### config.mk
export PLATFORM = ihp-sg13g2
export DESIGN_NAME = loop_nest_sequencer
export DESIGN_NICKNAME = d
export VERILOG_FILES = /design/src/rtl/loop_nest_sequencer_pkg.sv /design/src/rtl/loop_nest_sequencer_loop_level_counter.sv /design/src/rtl/loop_nest_sequencer.sv
export SDC_FILE = /design/constraint.sdc
export NUM_CORES = 1
export LEC_CHECK = 0
export BUFFER_PORTS_ARGS = -buffer_cell sg13g2_buf_4
export CAP_MARGIN = 40
export CORE_ASPECT_RATIO = 1.2
export CORE_UTILIZATION = 60
export DETAILED_ROUTE_END_ITERATION = 12
export PLACE_DENSITY = 0.87
export SLEW_MARGIN = 20
export SYNTH_ARGS = -nofsm -noshare
export SYNTH_HDL_FRONTEND = slang
export SYNTH_SLANG_ARGS = --single-unit
### constraint.sdc
create_clock -name clock -period 2.25 [get_ports clock]
set_input_delay 0.1125 -clock clock [delete_from_list [all_inputs] [get_ports clock]]
set_output_delay 0.1125 -clock clock [all_outputs]
set_load 0.01 [all_outputs]
### src/rtl/loop_nest_sequencer_pkg.sv
// Shared definitions for the loop nest sequencer.
//   seq_state_t          : sequencer FSM state (IDLE / RUN / DONE), 2-bit
//   DEFAULT_WIDTH_COUNT  : default width of loop bounds and indices
//   state_is_busy()      : true in the states that report O_Busy
package loop_nest_sequencer_pkg;

  localparam int unsigned DEFAULT_WIDTH_COUNT = 8;

  typedef enum logic [1:0] {
    ST_IDLE = 2'd0,
    ST_RUN  = 2'd1,
    ST_DONE = 2'd2
  } seq_state_t;

  function automatic logic state_is_busy(input seq_state_t s);
    return (s == ST_RUN) || (s == ST_DONE);
  endfunction

endpackage

### src/rtl/loop_nest_sequencer_loop_level_counter.sv
// One level of the loop nest: an index register with a registered terminal
// value (bound - 1) captured at load time.
//   clock, reset : system clock, synchronous active-high reset
//   I_Clear      : force the index to zero (highest priority after reset)
//   I_Load       : capture I_Bound - 1 as the terminal value, clear index
//   I_Bound      : iteration count for this level
//   I_Enable     : advance the index; wraps to zero at the terminal value
//   O_Index      : current index
//   O_Term       : index equals the terminal value
module loop_level_counter
  import loop_nest_sequencer_pkg::*;
#(
  parameter int unsigned WIDTH_COUNT = DEFAULT_WIDTH_COUNT
) (
  input  logic                   clock,
  input  logic                   reset,
  input  logic                   I_Clear,
  input  logic                   I_Load,
  input  logic [WIDTH_COUNT-1:0] I_Bound,
  input  logic                   I_Enable,
  output logic [WIDTH_COUNT-1:0] O_Index,
  output logic                   O_Term
);

  typedef logic [WIDTH_COUNT-1:0] count_t;

  count_t index_q;
  count_t term_q;

  always_ff @(posedge clock) begin
    if (reset) begin
      index_q <= '0;
      term_q  <= '0;
    end else begin
      if (I_Load) begin
        term_q <= I_Bound - count_t'(1);
      end
      if (I_Clear || I_Load) begin
        index_q <= '0;
      end else if (I_Enable) begin
        // Wrap at the terminal value so the index never passes bound - 1.
        index_q <= O_Term ? '0 : index_q + count_t'(1);
      end
    end
  end

  assign O_Index = index_q;
  assign O_Term  = (index_q == term_q);

endmodule

### src/rtl/loop_nest_sequencer.sv
// Two-level loop sequencer: emits one (outer, inner) index pair per beat on
// a valid/ready stream, inner index fastest, and pulses O_Done after the
// final beat.
//   clock, reset                 : system clock, synchronous active-high reset
//   I_Start                      : launch a nest (sampled in IDLE only)
//   I_Abort                      : end the current run without O_Done
//   I_Inner_Bound, I_Outer_Bound : iteration counts, latched at start
//   I_Ready                      : consumer accepts the current beat
//   O_Valid, O_Inner, O_Outer    : beat and its index pair
//   O_Last                       : current beat is the final one of the nest
//   O_Busy                       : high in RUN and DONE
//   O_Done                       : one-cycle completion pulse
module loop_nest_sequencer
  import loop_nest_sequencer_pkg::*;
#(
  parameter int unsigned WIDTH_COUNT = DEFAULT_WIDTH_COUNT
) (
  input  logic                   clock,
  input  logic                   reset,
  input  logic                   I_Start,
  input  logic                   I_Abort,
  input  logic [WIDTH_COUNT-1:0] I_Inner_Bound,
  input  logic [WIDTH_COUNT-1:0] I_Outer_Bound,
  input  logic                   I_Ready,
  output logic                   O_Valid,
  output logic [WIDTH_COUNT-1:0] O_Inner,
  output logic [WIDTH_COUNT-1:0] O_Outer,
  output logic                   O_Last,
  output logic                   O_Busy,
  output logic                   O_Done
);

  seq_state_t state_q;
  seq_state_t state_next;

  logic start_go;
  logic zero_bound;
  logic transfer;
  logic level_clear;
  logic inner_term;
  logic outer_term;

  // Abort in IDLE suppresses a coincident start.
  assign start_go    = (state_q == ST_IDLE) && I_Start && !I_Abort;
  assign zero_bound  = (I_Inner_Bound == '0) || (I_Outer_Bound == '0);
  assign transfer    = O_Valid && I_Ready;
  // Indices sit at zero whenever no run is active, and an abort clears them
  // even if it coincides with a transfer.
  assign level_clear = (state_q != ST_RUN) || I_Abort;

  loop_level_counter #(
    .WIDTH_COUNT (WIDTH_COUNT)
  ) u_inner (
    .clock    (clock),
    .reset    (reset),
    .I_Clear  (level_clear),
    .I_Load   (start_go),
    .I_Bound  (I_Inner_Bound),
    .I_Enable (transfer),
    .O_Index  (O_Inner),
    .O_Term   (inner_term)
  );

  loop_level_counter #(
    .WIDTH_COUNT (WIDTH_COUNT)
  ) u_outer (
    .clock    (clock),
    .reset    (reset),
    .I_Clear  (level_clear),
    .I_Load   (start_go),
    .I_Bound  (I_Outer_Bound),
    .I_Enable (transfer && inner_term),
    .O_Index  (O_Outer),
    .O_Term   (outer_term)
  );

  always_ff @(posedge clock) begin
    if (reset) begin
      state_q <= ST_IDLE;
    end else begin
      state_q <= state_next;
    end
  end

  always_comb begin
    state_next = state_q;
    unique case (state_q)
      ST_IDLE: begin
        if (start_go) begin
          state_next = zero_bound ? ST_DONE : ST_RUN;
        end
      end
      ST_RUN: begin
        if (I_Abort) begin
          state_next = ST_IDLE;
        end else if (transfer && inner_term && outer_term) begin
          state_next = ST_DONE;
        end
      end
      ST_DONE: begin
        state_next = ST_IDLE;
      end
      default: begin
        state_next = ST_IDLE;
      end
    endcase
  end

  always_comb begin
    O_Valid = 1'b0;
    O_Done  = 1'b0;
    O_Busy  = state_is_busy(state_q);
    unique case (state_q)
      ST_RUN:  O_Valid = 1'b1;
      // An abort landing on the DONE cycle cancels the completion pulse.
      ST_DONE: O_Done  = !I_Abort;
      default: ;
    endcase
  end

  assign O_Last = O_Valid && inner_term && outer_term;

endmodule

==> flow_metrics.env, run 1 <==
export IMPL_antenna_cells_inserted=0
export IMPL_slowest_delay_ns=0.28
export IMPL_cp_slowest_cell="dfrbpq_1"
export IMPL_clk_pin_slew_ns=0.04
export IMPL_worstPathArrival_ns=1.24
export IMPL_ios=41
export IMPL_tns_ns=0
export IMPL_cts_tree="built"
export IMPL_seq_power_share_pct=66.9
export IMPL_yosysMostFrequentCell="dfrbpq_1"
export IMPL_reg2reg_depth=7
export IMPL_initial_utilization_pct=62.3
export IMPL_synth_cell_types=33
export IMPL_max_freq_ghz=0.739
export IMPL_dp_cells=298
export IMPL_clock_sinks=34
export IMPL_grt_pass1_vias=1745
export IMPL_io_buffers=40
export IMPL_avgRoutedWirePerCell_um=21.6
export IMPL_area_growth_pct=25.8
export IMPL_vias=1748
export IMPL_ys_top_cells_by_count="34 x dfrbpq_1, 24 x nor2_1, 21 x xor2_1, 18 x a21oi_1, 18 x o21ai_1"
export IMPL_holdPathStages=2
export IMPL_min_path_type="primary input to flip-flop"
export IMPL_relSlewSlack_pct=86.0
export IMPL_timing_hold_violations_final=0
export IMPL_postSynthCellCount=227
export IMPL_finalSetupViolations=0
export IMPL_period_share_pct=60.2
export IMPL_crit_chain="xor2_1, nor4_2, nand2_2, nor3_1, buf_4"
export IMPL_worst_pin_slew_ns=0.351
export IMPL_combPwrFrac_pct=9.5
export IMPL_cp_start_kind="flip-flop"
export IMPL_drv_slew=0
export IMPL_p_sw_w=0.000223
export IMPL_nNetsFinal=330
export IMPL_dieArea_mm2=0.0128
export IMPL_dieHeight_um=121
export IMPL_gr_total_overflow=0
export IMPL_ys_seq_area_share_pct=45.6
export IMPL_cts_buffers=9
export IMPL_skew_ns=0.00619
export IMPL_grt_use_total_pct=7.91
export IMPL_synth_top_area_cell="dfrbpq_1"
export IMPL_yosys_warnings=1
export IMPL_grt_max_degree=9
export IMPL_drive_gt1_share_pct=19.2
export IMPL_cp_buffers_inverters=1
export IMPL_die_w_um=106
export IMPL_syn_area_per_cell_um2=16.1
export IMPL_taps=0
export IMPL_metal2_length_mm=4.10
export IMPL_sw_frac_of_total_pct=17.5
export IMPL_grt_pass1_wl_mm=10.8
export IMPL_power_density_mw_per_mm2=276
export IMPL_end_kind="output pin"
export IMPL_ys_ff_latch=34
export IMPL_static_leakage_power_nw=102
export IMPL_path_delay_family="simple AND/OR/NAND/NOR gates"
export IMPL_vias_per_cell=5.58
export IMPL_hold_start="reset"
export IMPL_rows=22
export IMPL_drv_fanout=0
export IMPL_antenna_found_initial=0
export IMPL_wl_metal3_mm=2.49
export IMPL_place_congestion=0.478
export IMPL_worstPathRequired_ns=2.14
export IMPL_worst_r2r_endpoint="u_outer.O_Index[2]$_SDFFE_PP0P_"
export IMPL_clockBufferDepth=2
export IMPL_wl_mm=6.77
export IMPL_r2r_setup_slack_ns=0.92
export IMPL_ir_drop_v=0.00316
export IMPL_postCtsSetupRepairBufs=0
export IMPL_syn_cell_area_mm2=0.00366
export IMPL_path_class="flip-flop to output pin"
export IMPL_internal_power_w=0.00105
export IMPL_antenna_left=0
export IMPL_wl_metal4_um=163
export IMPL_h_tree_depth=3
export IMPL_clk_latency_ns=0.22
export IMPL_rsz0062_at_grt="false"
export IMPL_hold_buffers=0
export IMPL_cts_root_buf="buf_4"
export IMPL_maxCapViolCount=0
export IMPL_min_period_ns=1.35
export IMPL_critPathMaxFanout=8
export IMPL_synth_top_area_share_pct=45.6
export IMPL_r2r_start="u_outer.O_Index[0]$_SDFFE_PP0P_"
export IMPL_pwr_share_clk_pct=23.5
export IMPL_cts_resized_gates=0
export IMPL_synth_ff_type="dfrbpq_1"
export IMPL_synth_area_leaders="dfrbpq_1 46%, xor2_1 8.3%, nor2_1 4.8%"
export IMPL_outcome="finished, final reports clean"
export IMPL_core_mm2=0.00587
export IMPL_drcViolationCount=0
export IMPL_dp_final_hpwl_mm=5.37
export IMPL_firstDrtPassIters=4
export IMPL_whs_endpoint="u_outer.term_q[1]$_SDFFE_PP0P_"
export IMPL_drt_iter0_drc=90
export IMPL_instances_no_fill=313
power by group through the flow:
stage	Combinational (W)	Clock [W]	Sequential [W]
2_1_floorplan	0.0000776	0	0.000856
3_3_place_gp	0.000116	0	0.000860
3_5_place_dp	0.000118	0	0.000860
4_1_cts	0.000119	0.000305	0.000851
5_1_grt	0.000135	0.000328	0.000852
6_report	0.000121	0.000299	0.000851
area by class of cell:
| type | instances | area (µm²) |
|---|---|---|
| fill | 277 | 1270 |
| tie | 34 | 247 |
| sequential | 34 | 1670 |
| timing repair buffer | 46 | 624 |
| multi-input combinational | 174 | 1840 |
| clock inverter | 6 | 32.7 |
| inverter | 10 | 54.4 |
| clock buffer | 9 | 131 |
registers in the layout, indices dropped and copies added (netlist names):
register         count
u_outer.O_Index      8
u_outer.term_q       8
u_inner.term_q       8
u_inner.O_Index      8
state_q              2
kinds of logic after synthesis:
group,count (synthesis),synth area share [%]
DFF,34,45.6
other,1,0.199
AOI/OAI and AO/OA,38,9.58
buffers and inverters,18,3.82
and+or+nand+nor,103,27.6
xor gates and xnor gates,32,12.7
muxes,1,0.496
per-stage QoR:
| stage | total power, W | worst slack [ns] | util (%) | instance area, µm² | hold WS (ns) |
|---|---|---|---|---|---|
| 5_1_grt | 0.00131 | 0.791 | 78.4 | 4600 | 0.0359 |
| 4_1_cts | 0.00128 | 0.922 | 78.4 | 4600 | 0.0414 |
| 3_5_place_dp | 0.000979 | 0.964 | 75.6 | 4430 | 0.271 |
| 2_1_floorplan | 0.000934 | 1.16 | - | 3900 | 0.236 |
| 6_report | 0.00127 | 0.896 | 78.4 | 4600 | 0.0508 |
| 3_3_place_gp | 0.000976 | 0.978 | 75.6 | 4430 | 0.269 |
worst max-delay path by stage:
stage	start	end	slack, ns	cells after the start
2_1_floorplan	u_inner.O_Index[1]$_SDFFE_PP0P_	u_outer.O_Index[0]$_SDFFE_PP0P_	1.16	6
3_3_place_gp	u_outer.O_Index[0]$_SDFFE_PP0P_	u_outer.O_Index[2]$_SDFFE_PP0P_	0.98	7
3_5_place_dp	u_outer.O_Index[0]$_SDFFE_PP0P_	u_outer.O_Index[2]$_SDFFE_PP0P_	0.96	7
4_1_cts	u_outer.O_Index[0]$_SDFFE_PP0P_	O_Last	0.92	5
5_1_grt	state_q[1]$_SDFFE_PP0P_	u_outer.O_Index[3]$_SDFFE_PP0P_	0.79	6
6_report	u_outer.O_Index[0]$_SDFFE_PP0P_	O_Last	0.90	5
layout by cell type, fill, tap and decap left out, types with 3 or more instances in the layout:
master,netlist,routed
buf_4,1,49
dfrbpq_1,34,34
tiehi,1,34
nor2_1,24,24
xor2_1,21,21
a21oi_1,18,18
o21ai_1,18,18
inv_1,10,16
nor3_1,16,16
nand2_1,15,15
nand3_1,12,12
xnor2_1,11,11
nor4_2,6,6
and2_1,6,6
buf_1,4,6
nand4_1,4,4
or3_1,3,3
layer usage:
metal / share of wire, % / track usage [%] / up-vias
Metal1: - / - / 939
Metal2: 61 / 21.6 / 765
Metal3: 37 / 11.3 / 42
Metal4: 2.4 / 0 / 2
Metal5: 0.16 / 0 / -
No activity file was read; power rests on OpenSTA's default activity.
==> run 2, diff against run 1 <==
- CORE_UTILIZATION: 60 -> 51
- PLACE_DENSITY: 0.87 -> 0.79
- clock period: 2.25 -> 1.1 ns (I/O delays scaled with it)
==> run 2 against run 1 <==
Effect of this change:
- the run now ends with setup timing unresolved
- register-to-register slack got worse by 0.97 ns
- design area rose by 9.6%
- clock-buffer cell count did not move
- sequential power rose by 100%
- die area rose by 12%
- non-clock buffer count rose by 45
- worst setup slack got worse by 0.94 ns
- sequential cell count did not move
- critical endpoint is now state_q[0]$_SDFFE_PP0P_
- highest routed layer is now Metal4
==> flow_metrics.env, run 2 (synthesized netlist as in run 1, its figures left out) <==
export IMPL_outcome="finished with violations"
export IMPL_violations="setup timing"
export IMPL_cts_tree="built"
export IMPL_rsz0062_at_grt="true"
export IMPL_dp_final_hpwl_mm=6.15
export IMPL_firstDrtPassIters=4
export IMPL_timing_final_ws_setup_ns=-0.0451
export IMPL_die_w_um=112
export IMPL_n_fill_cell=361
export IMPL_vias=1886
export IMPL_cp_start_kind="flip-flop"
export IMPL_clk_latency_ns=0.22
export IMPL_maxCapViolCount=0
export IMPL_initial_utilization_pct=52.5
export IMPL_worst_pin_slew_ns=0.250
export IMPL_dieArea_mm2=0.0143
export IMPL_finalPower_w=0.00267
export IMPL_rows=24
export IMPL_layout_commonest_cell="buf_4"
export IMPL_period_share_pct=104
export IMPL_drv_slew=0
export IMPL_antenna_cells_inserted=0
export IMPL_taps=0
export IMPL_holdWs_ns=0.0541
export IMPL_drv_fanout=0
export IMPL_place_congestion=0.474
export IMPL_io_buffers=40
export IMPL_ios=41
export IMPL_worstPathRequired_ns=1.21
export IMPL_multi_input_area_mm2=0.00189
export IMPL_h_tree_depth=3
export IMPL_grt_pass1_vias=1898
export IMPL_clockBufferDepth=2
export IMPL_core_mm2=0.00697
export IMPL_avgRoutedWirePerCell_um=21.5
export IMPL_critPathMaxFanout=4
export IMPL_gr_total_overflow=0
export IMPL_min_path_type="primary input to flip-flop"
export IMPL_drt_iter0_drc=111
export IMPL_grt_max_degree=9
export IMPL_cts_root_buf="buf_4"
export IMPL_antenna_found_initial=0
export IMPL_dieHeight_um=128
export IMPL_power_density_mw_per_mm2=530
export IMPL_cts_buffers=9
export IMPL_area_growth_pct=37.8
export IMPL_ir_drop_v=0.00530
export IMPL_wl_mm=7.70
export IMPL_end_kind="flip-flop"
export IMPL_clock_sinks=34
export IMPL_drive_gt1_share_pct=24.6
export IMPL_static_leakage_power_nw=144
export IMPL_nNetsFinal=375
export IMPL_ff_latch_area_mm2=0.00168
export IMPL_antenna_left=0
export IMPL_drcViolationCount=0
export IMPL_relSlewSlack_pct=90.0
export IMPL_min_period_ns=1.15
export IMPL_skew_ns=0.00688
export IMPL_clk_pin_slew_ns=0.05
export IMPL_worstPathArrival_ns=1.26
export IMPL_final_cell_mix="51 x buf_4, 39 x buf_1, 34 x tiehi, 27 x dfrbpq_1, 21 x xor2_1"
export IMPL_dpl_cell_area_mm2=0.00471
export IMPL_design_area_mm2=0.00504
export IMPL_vias_per_cell=5.27
export IMPL_finalSetupViolations=9
export IMPL_path_class="flip-flop to flip-flop"
export IMPL_grt_use_total_pct=7.70
export IMPL_timing_hold_violations_final=0
export IMPL_grt_pass1_wl_mm=12.0
export IMPL_max_freq_ghz=0.873
-- run 2: cell types whose count changed in the layout (fill, tap and decap cells not counted), moves of 2 or more --
cell,change
buf_2,+8
dfrbpq_2,+7
dfrbpq_1,-7
nor2_2,+7
nor2_1,-7
buf_4,+2
buf_1,+33
-- run 2: area by class of cell --
class,instances,share of cell area [%]
clock buffer,9,2.59
clock inverter,6,0.648
inverter,10,1.08
multi-input combinational,174,37.5
sequential,34,33.3
tie,34,4.90
timing repair buffer,91,19.9
-- run 2: power by group --
part	total, W	switching, W	internal (W)
clock	0.000628	0.000312	0.000316
combinational	0.000299	0.000157	0.000142
sequential	0.00174	0.0000214	0.00172
-- run 2: metrics by stage --
step                      setup TNS, ns  worst slack (ns)  util [%]  instances
after floorplan                       0           0.00903         -        260
after global placement                0            0.0187      67.6        334
after detailed placement       -0.00965          -0.00965      67.6        334
after CTS                        -0.107           -0.0531      70.7        351
after global routing              -1.27            -0.127      72.3        358
final                            -0.195           -0.0451      72.3        358
-- run 2: final timing paths --
path	start	to	slack [ns]	cells past startpoint
max reg2reg	u_outer.O_Index[4]$_SDFFE_PP0P_	state_q[0]$_SDFFE_PP0P_	-0.05	6
min reg2reg	u_outer.term_q[1]$_SDFFE_PP0P_	u_outer.term_q[1]$_SDFFE_PP0P_	0.33	2
max	u_outer.O_Index[4]$_SDFFE_PP0P_	state_q[0]$_SDFFE_PP0P_	-0.05	6
min	I_Outer_Bound[6]	u_outer.term_q[6]$_SDFFE_PP0P_	0.05	3
-- run 2: repair_timing --
item                                    CTS  global route
gates resized for setup                  10            14
hold endpoints to repair                  1             0
hold buffers                              1             0
setup buffers                             1             7
pin swaps                                 3            15
endpoints found under the setup margin   11            29
-- run 2: critical path, cell delays in order (launching register included) --
cell      delay (ns)
dfrbpq_1        0.20
xor2_1          0.12
nor4_2          0.19
nand2_2         0.11
buf_2           0.12
or3_1           0.17
a21o_1          0.12
-- run 2: per-layer routing --
metal   vias up  track usage (%)  wire [µm]
Metal5        -                0          0
Metal1     1029                -          -
Metal2      824             22.8       4790
Metal4        0                0        173
Metal3       33             9.70       2730
==> run 3, diff against run 2 <==
- CORE_UTILIZATION: 51 -> 56
- HOLD_SLACK_MARGIN: not set -> 0.02
- PLACE_DENSITY: 0.79 -> 0.82
- clock period: 1.1 -> 1.2 ns (I/O delays scaled with it)
==> run 3 against run 2 <==
Effect of this change:
- hold slack worse by 0.0054 ns
- largest power group unchanged
- clock-buffer cell count stayed put
- sequential power shrank 9%
- the run now ends clean
- core utilization increased by 3.6 points
- highest routed layer unchanged
- wire length is 3.3% lower
- total power fell by 9.0%
- final cell count fell by 4.5%
==> flow_metrics.env, run 3 (synthesized netlist as in run 1, its figures left out) <==
export IMPL_clockBufferDepth=2
export IMPL_ir_drop_v=0.00648
export IMPL_min_period_ns=1.13
export IMPL_min_path_type="primary input to flip-flop"
export IMPL_clk_pin_slew_ns=0.04
export IMPL_post_place_ws_ns=0.0457
export IMPL_io_buffers=40
export IMPL_antenna_cells_inserted=0
export IMPL_worst_pin_slew_ns=0.255
export IMPL_grt_pass1_vias=1836
export IMPL_ios=41
export IMPL_drv_slew=0
export IMPL_static_leakage_power_nw=124
export IMPL_dp_cells=318
export IMPL_max_freq_ghz=0.881
export IMPL_combPwrFrac_pct=10.4
export IMPL_skew_ns=0.00486
export IMPL_cp_start_kind="flip-flop"
export IMPL_core_mm2=0.00638
export IMPL_h_tree_depth=3
export IMPL_power_density_mw_per_mm2=501
export IMPL_drt_iter0_drc=119
export IMPL_taps=0
export IMPL_worst_r2r_endpoint="u_outer.O_Index[6]$_SDFFE_PP0P_"
export IMPL_gr_total_overflow=0
export IMPL_maxCapViolCount=0
export IMPL_end_kind="output pin"
export IMPL_path_class="flip-flop to output pin"
export IMPL_r2r_setup_slack_ns=0.07
export IMPL_grt_use_total_pct=7.98
export IMPL_nNetsFinal=359
export IMPL_clk_latency_ns=0.23
export IMPL_grt_max_degree=9
export IMPL_area_growth_pct=32.6
export IMPL_period_share_pct=94.5
export IMPL_cts_root_buf="buf_4"
export IMPL_finalSetupViolations=0
export IMPL_relSlewSlack_pct=89.8
export IMPL_cts_buffers=9
export IMPL_worstPathArrival_ns=1.07
export IMPL_drcViolationCount=0
export IMPL_hold_start="I_Outer_Bound[0]"
export IMPL_die_w_um=109
export IMPL_vias=1849
export IMPL_final_cell_mix="50 x buf_4, 34 x tiehi, 32 x dfrbpq_1, 29 x buf_1, 24 x nor2_1"
export IMPL_avgRoutedWirePerCell_um=21.8
export IMPL_holdWs_ns=0.0488
export IMPL_worstPathRequired_ns=1.14
export IMPL_p_sw_w=0.000450
export IMPL_drive_gt1_share_pct=20.5
export IMPL_rows=23
export IMPL_timing_hold_violations_final=0
export IMPL_design_area_mm2=0.00485
export IMPL_critPathMaxFanout=7
export IMPL_dpl_cell_area_mm2=0.00458
export IMPL_pwr_share_clk_pct=23.9
export IMPL_dieArea_mm2=0.0134
export IMPL_grt_pass1_wl_mm=11.6
export IMPL_wl_mm=7.44
export IMPL_n_fill_cell=289
export IMPL_dieHeight_um=124
export IMPL_reg2reg_depth=6
export IMPL_drv_fanout=0
export IMPL_rsz0062_at_grt="true"
export IMPL_timing_final_ws_setup_ns=0.0655
export IMPL_whs_endpoint="u_outer.term_q[0]$_SDFFE_PP0P_"
export IMPL_r2r_start="u_inner.O_Index[0]$_SDFFE_PP0P_"
export IMPL_layout_commonest_cell="buf_4"
export IMPL_outcome="finished, final reports clean"
export IMPL_sw_frac_of_total_pct=18.5
export IMPL_firstDrtPassIters=4
export IMPL_antenna_left=0
export IMPL_seq_power_share_pct=65.6
export IMPL_holdPathStages=4
export IMPL_internal_power_w=0.00198
export IMPL_cts_tree="built"
export IMPL_vias_per_cell=5.41
export IMPL_instances_no_fill=342
export IMPL_clock_sinks=34
export IMPL_antenna_found_initial=0
export IMPL_dp_final_hpwl_mm=5.80
export IMPL_initial_utilization_pct=57.3
export IMPL_place_congestion=0.492
run 3: how the worst max path moves through the flow:
| stage | start | end | slack [ns] | cells past startpoint |
|---|---|---|---|---|
| floorplan | u_inner.O_Index[1]$_SDFFE_PP0P_ | u_outer.O_Index[0]$_SDFFE_PP0P_ | 0.11 | 6 |
| global placement | state_q[0]$_SDFFE_PP0P_ | u_outer.O_Index[3]$_SDFFE_PP0P_ | 0.08 | 7 |
| detailed placement | u_inner.O_Index[1]$_SDFFE_PP0P_ | u_outer.O_Index[0]$_SDFFE_PP0P_ | 0.05 | 5 |
| CTS | u_outer.O_Index[1]$_SDFFE_PP0P_ | O_Last | 0.006 | 5 |
| global route | u_inner.O_Index[7]$_SDFFE_PP0P_ | O_Last | -0.03 | 5 |
| finish | u_outer.O_Index[1]$_SDFFE_PP0P_ | O_Last | 0.07 | 5 |
run 3: metal layers:
metal	share of wire, %	routed length, µm	track usage (%)	vias to the layer above
Metal4	3.3	248	0.321	0
Metal2	62	4610	24.1	811
Metal5	0	0	0	-
Metal1	-	-	-	1000
Metal3	35	2590	9.62	38
run 3: what timing repair did:
action	CTS	global route
hold buffers	1	0
gates resized for setup	3	3
endpoints found under the setup margin	1	10
endpoints found under the hold margin	3	0
setup buffers	2	6
gates cloned	0	0
pin swaps	1	6
run 3: cell type report:
cell class / count / area, µm² / share of cell area [%]
clock buffer: 9 / 131 / 2.70
clock inverter: 6 / 32.7 / 0.674
multi-input combinational: 174 / 1850 / 38.3
tie: 34 / 247 / 5.09
timing repair buffer: 75 / 858 / 17.7
inverter: 10 / 54.4 / 1.12
sequential: 34 / 1670 / 34.4
run 3: through the flow:
| step | total power (W) | setup TNS (ns) | utilization (%) |
|---|---|---|---|
| 2_1_floorplan | 0.00175 | 0 | - |
| 3_3_place_gp | 0.00183 | 0 | 71.8 |
| 3_5_place_dp | 0.00184 | 0 | 71.8 |
| 4_1_cts | 0.00243 | 0 | 75.0 |
| 5_1_grt | 0.00252 | -0.0328 | 75.9 |
| 6_report | 0.00243 | 0 | 75.9 |
run 3: power groups by stage:
stage / Combinational, W / Clock (W) / Sequential [W]
2_1_floorplan: 0.000145 / 0 / 0.00161
3_3_place_gp: 0.000221 / 0 / 0.00161
3_5_place_dp: 0.000228 / 0 / 0.00161
4_1_cts: 0.000239 / 0.000597 / 0.00159
5_1_grt: 0.000278 / 0.000644 / 0.00159
6_report: 0.000253 / 0.000582 / 0.00159
run 3: worst max-delay path, cell delays in order, from the launching register on:
cell	delay, ns
dfrbpq_2	0.22
xor2_1	0.13
nor4_2	0.16
nand2_2	0.12
nor3_2	0.10
buf_4	0.12
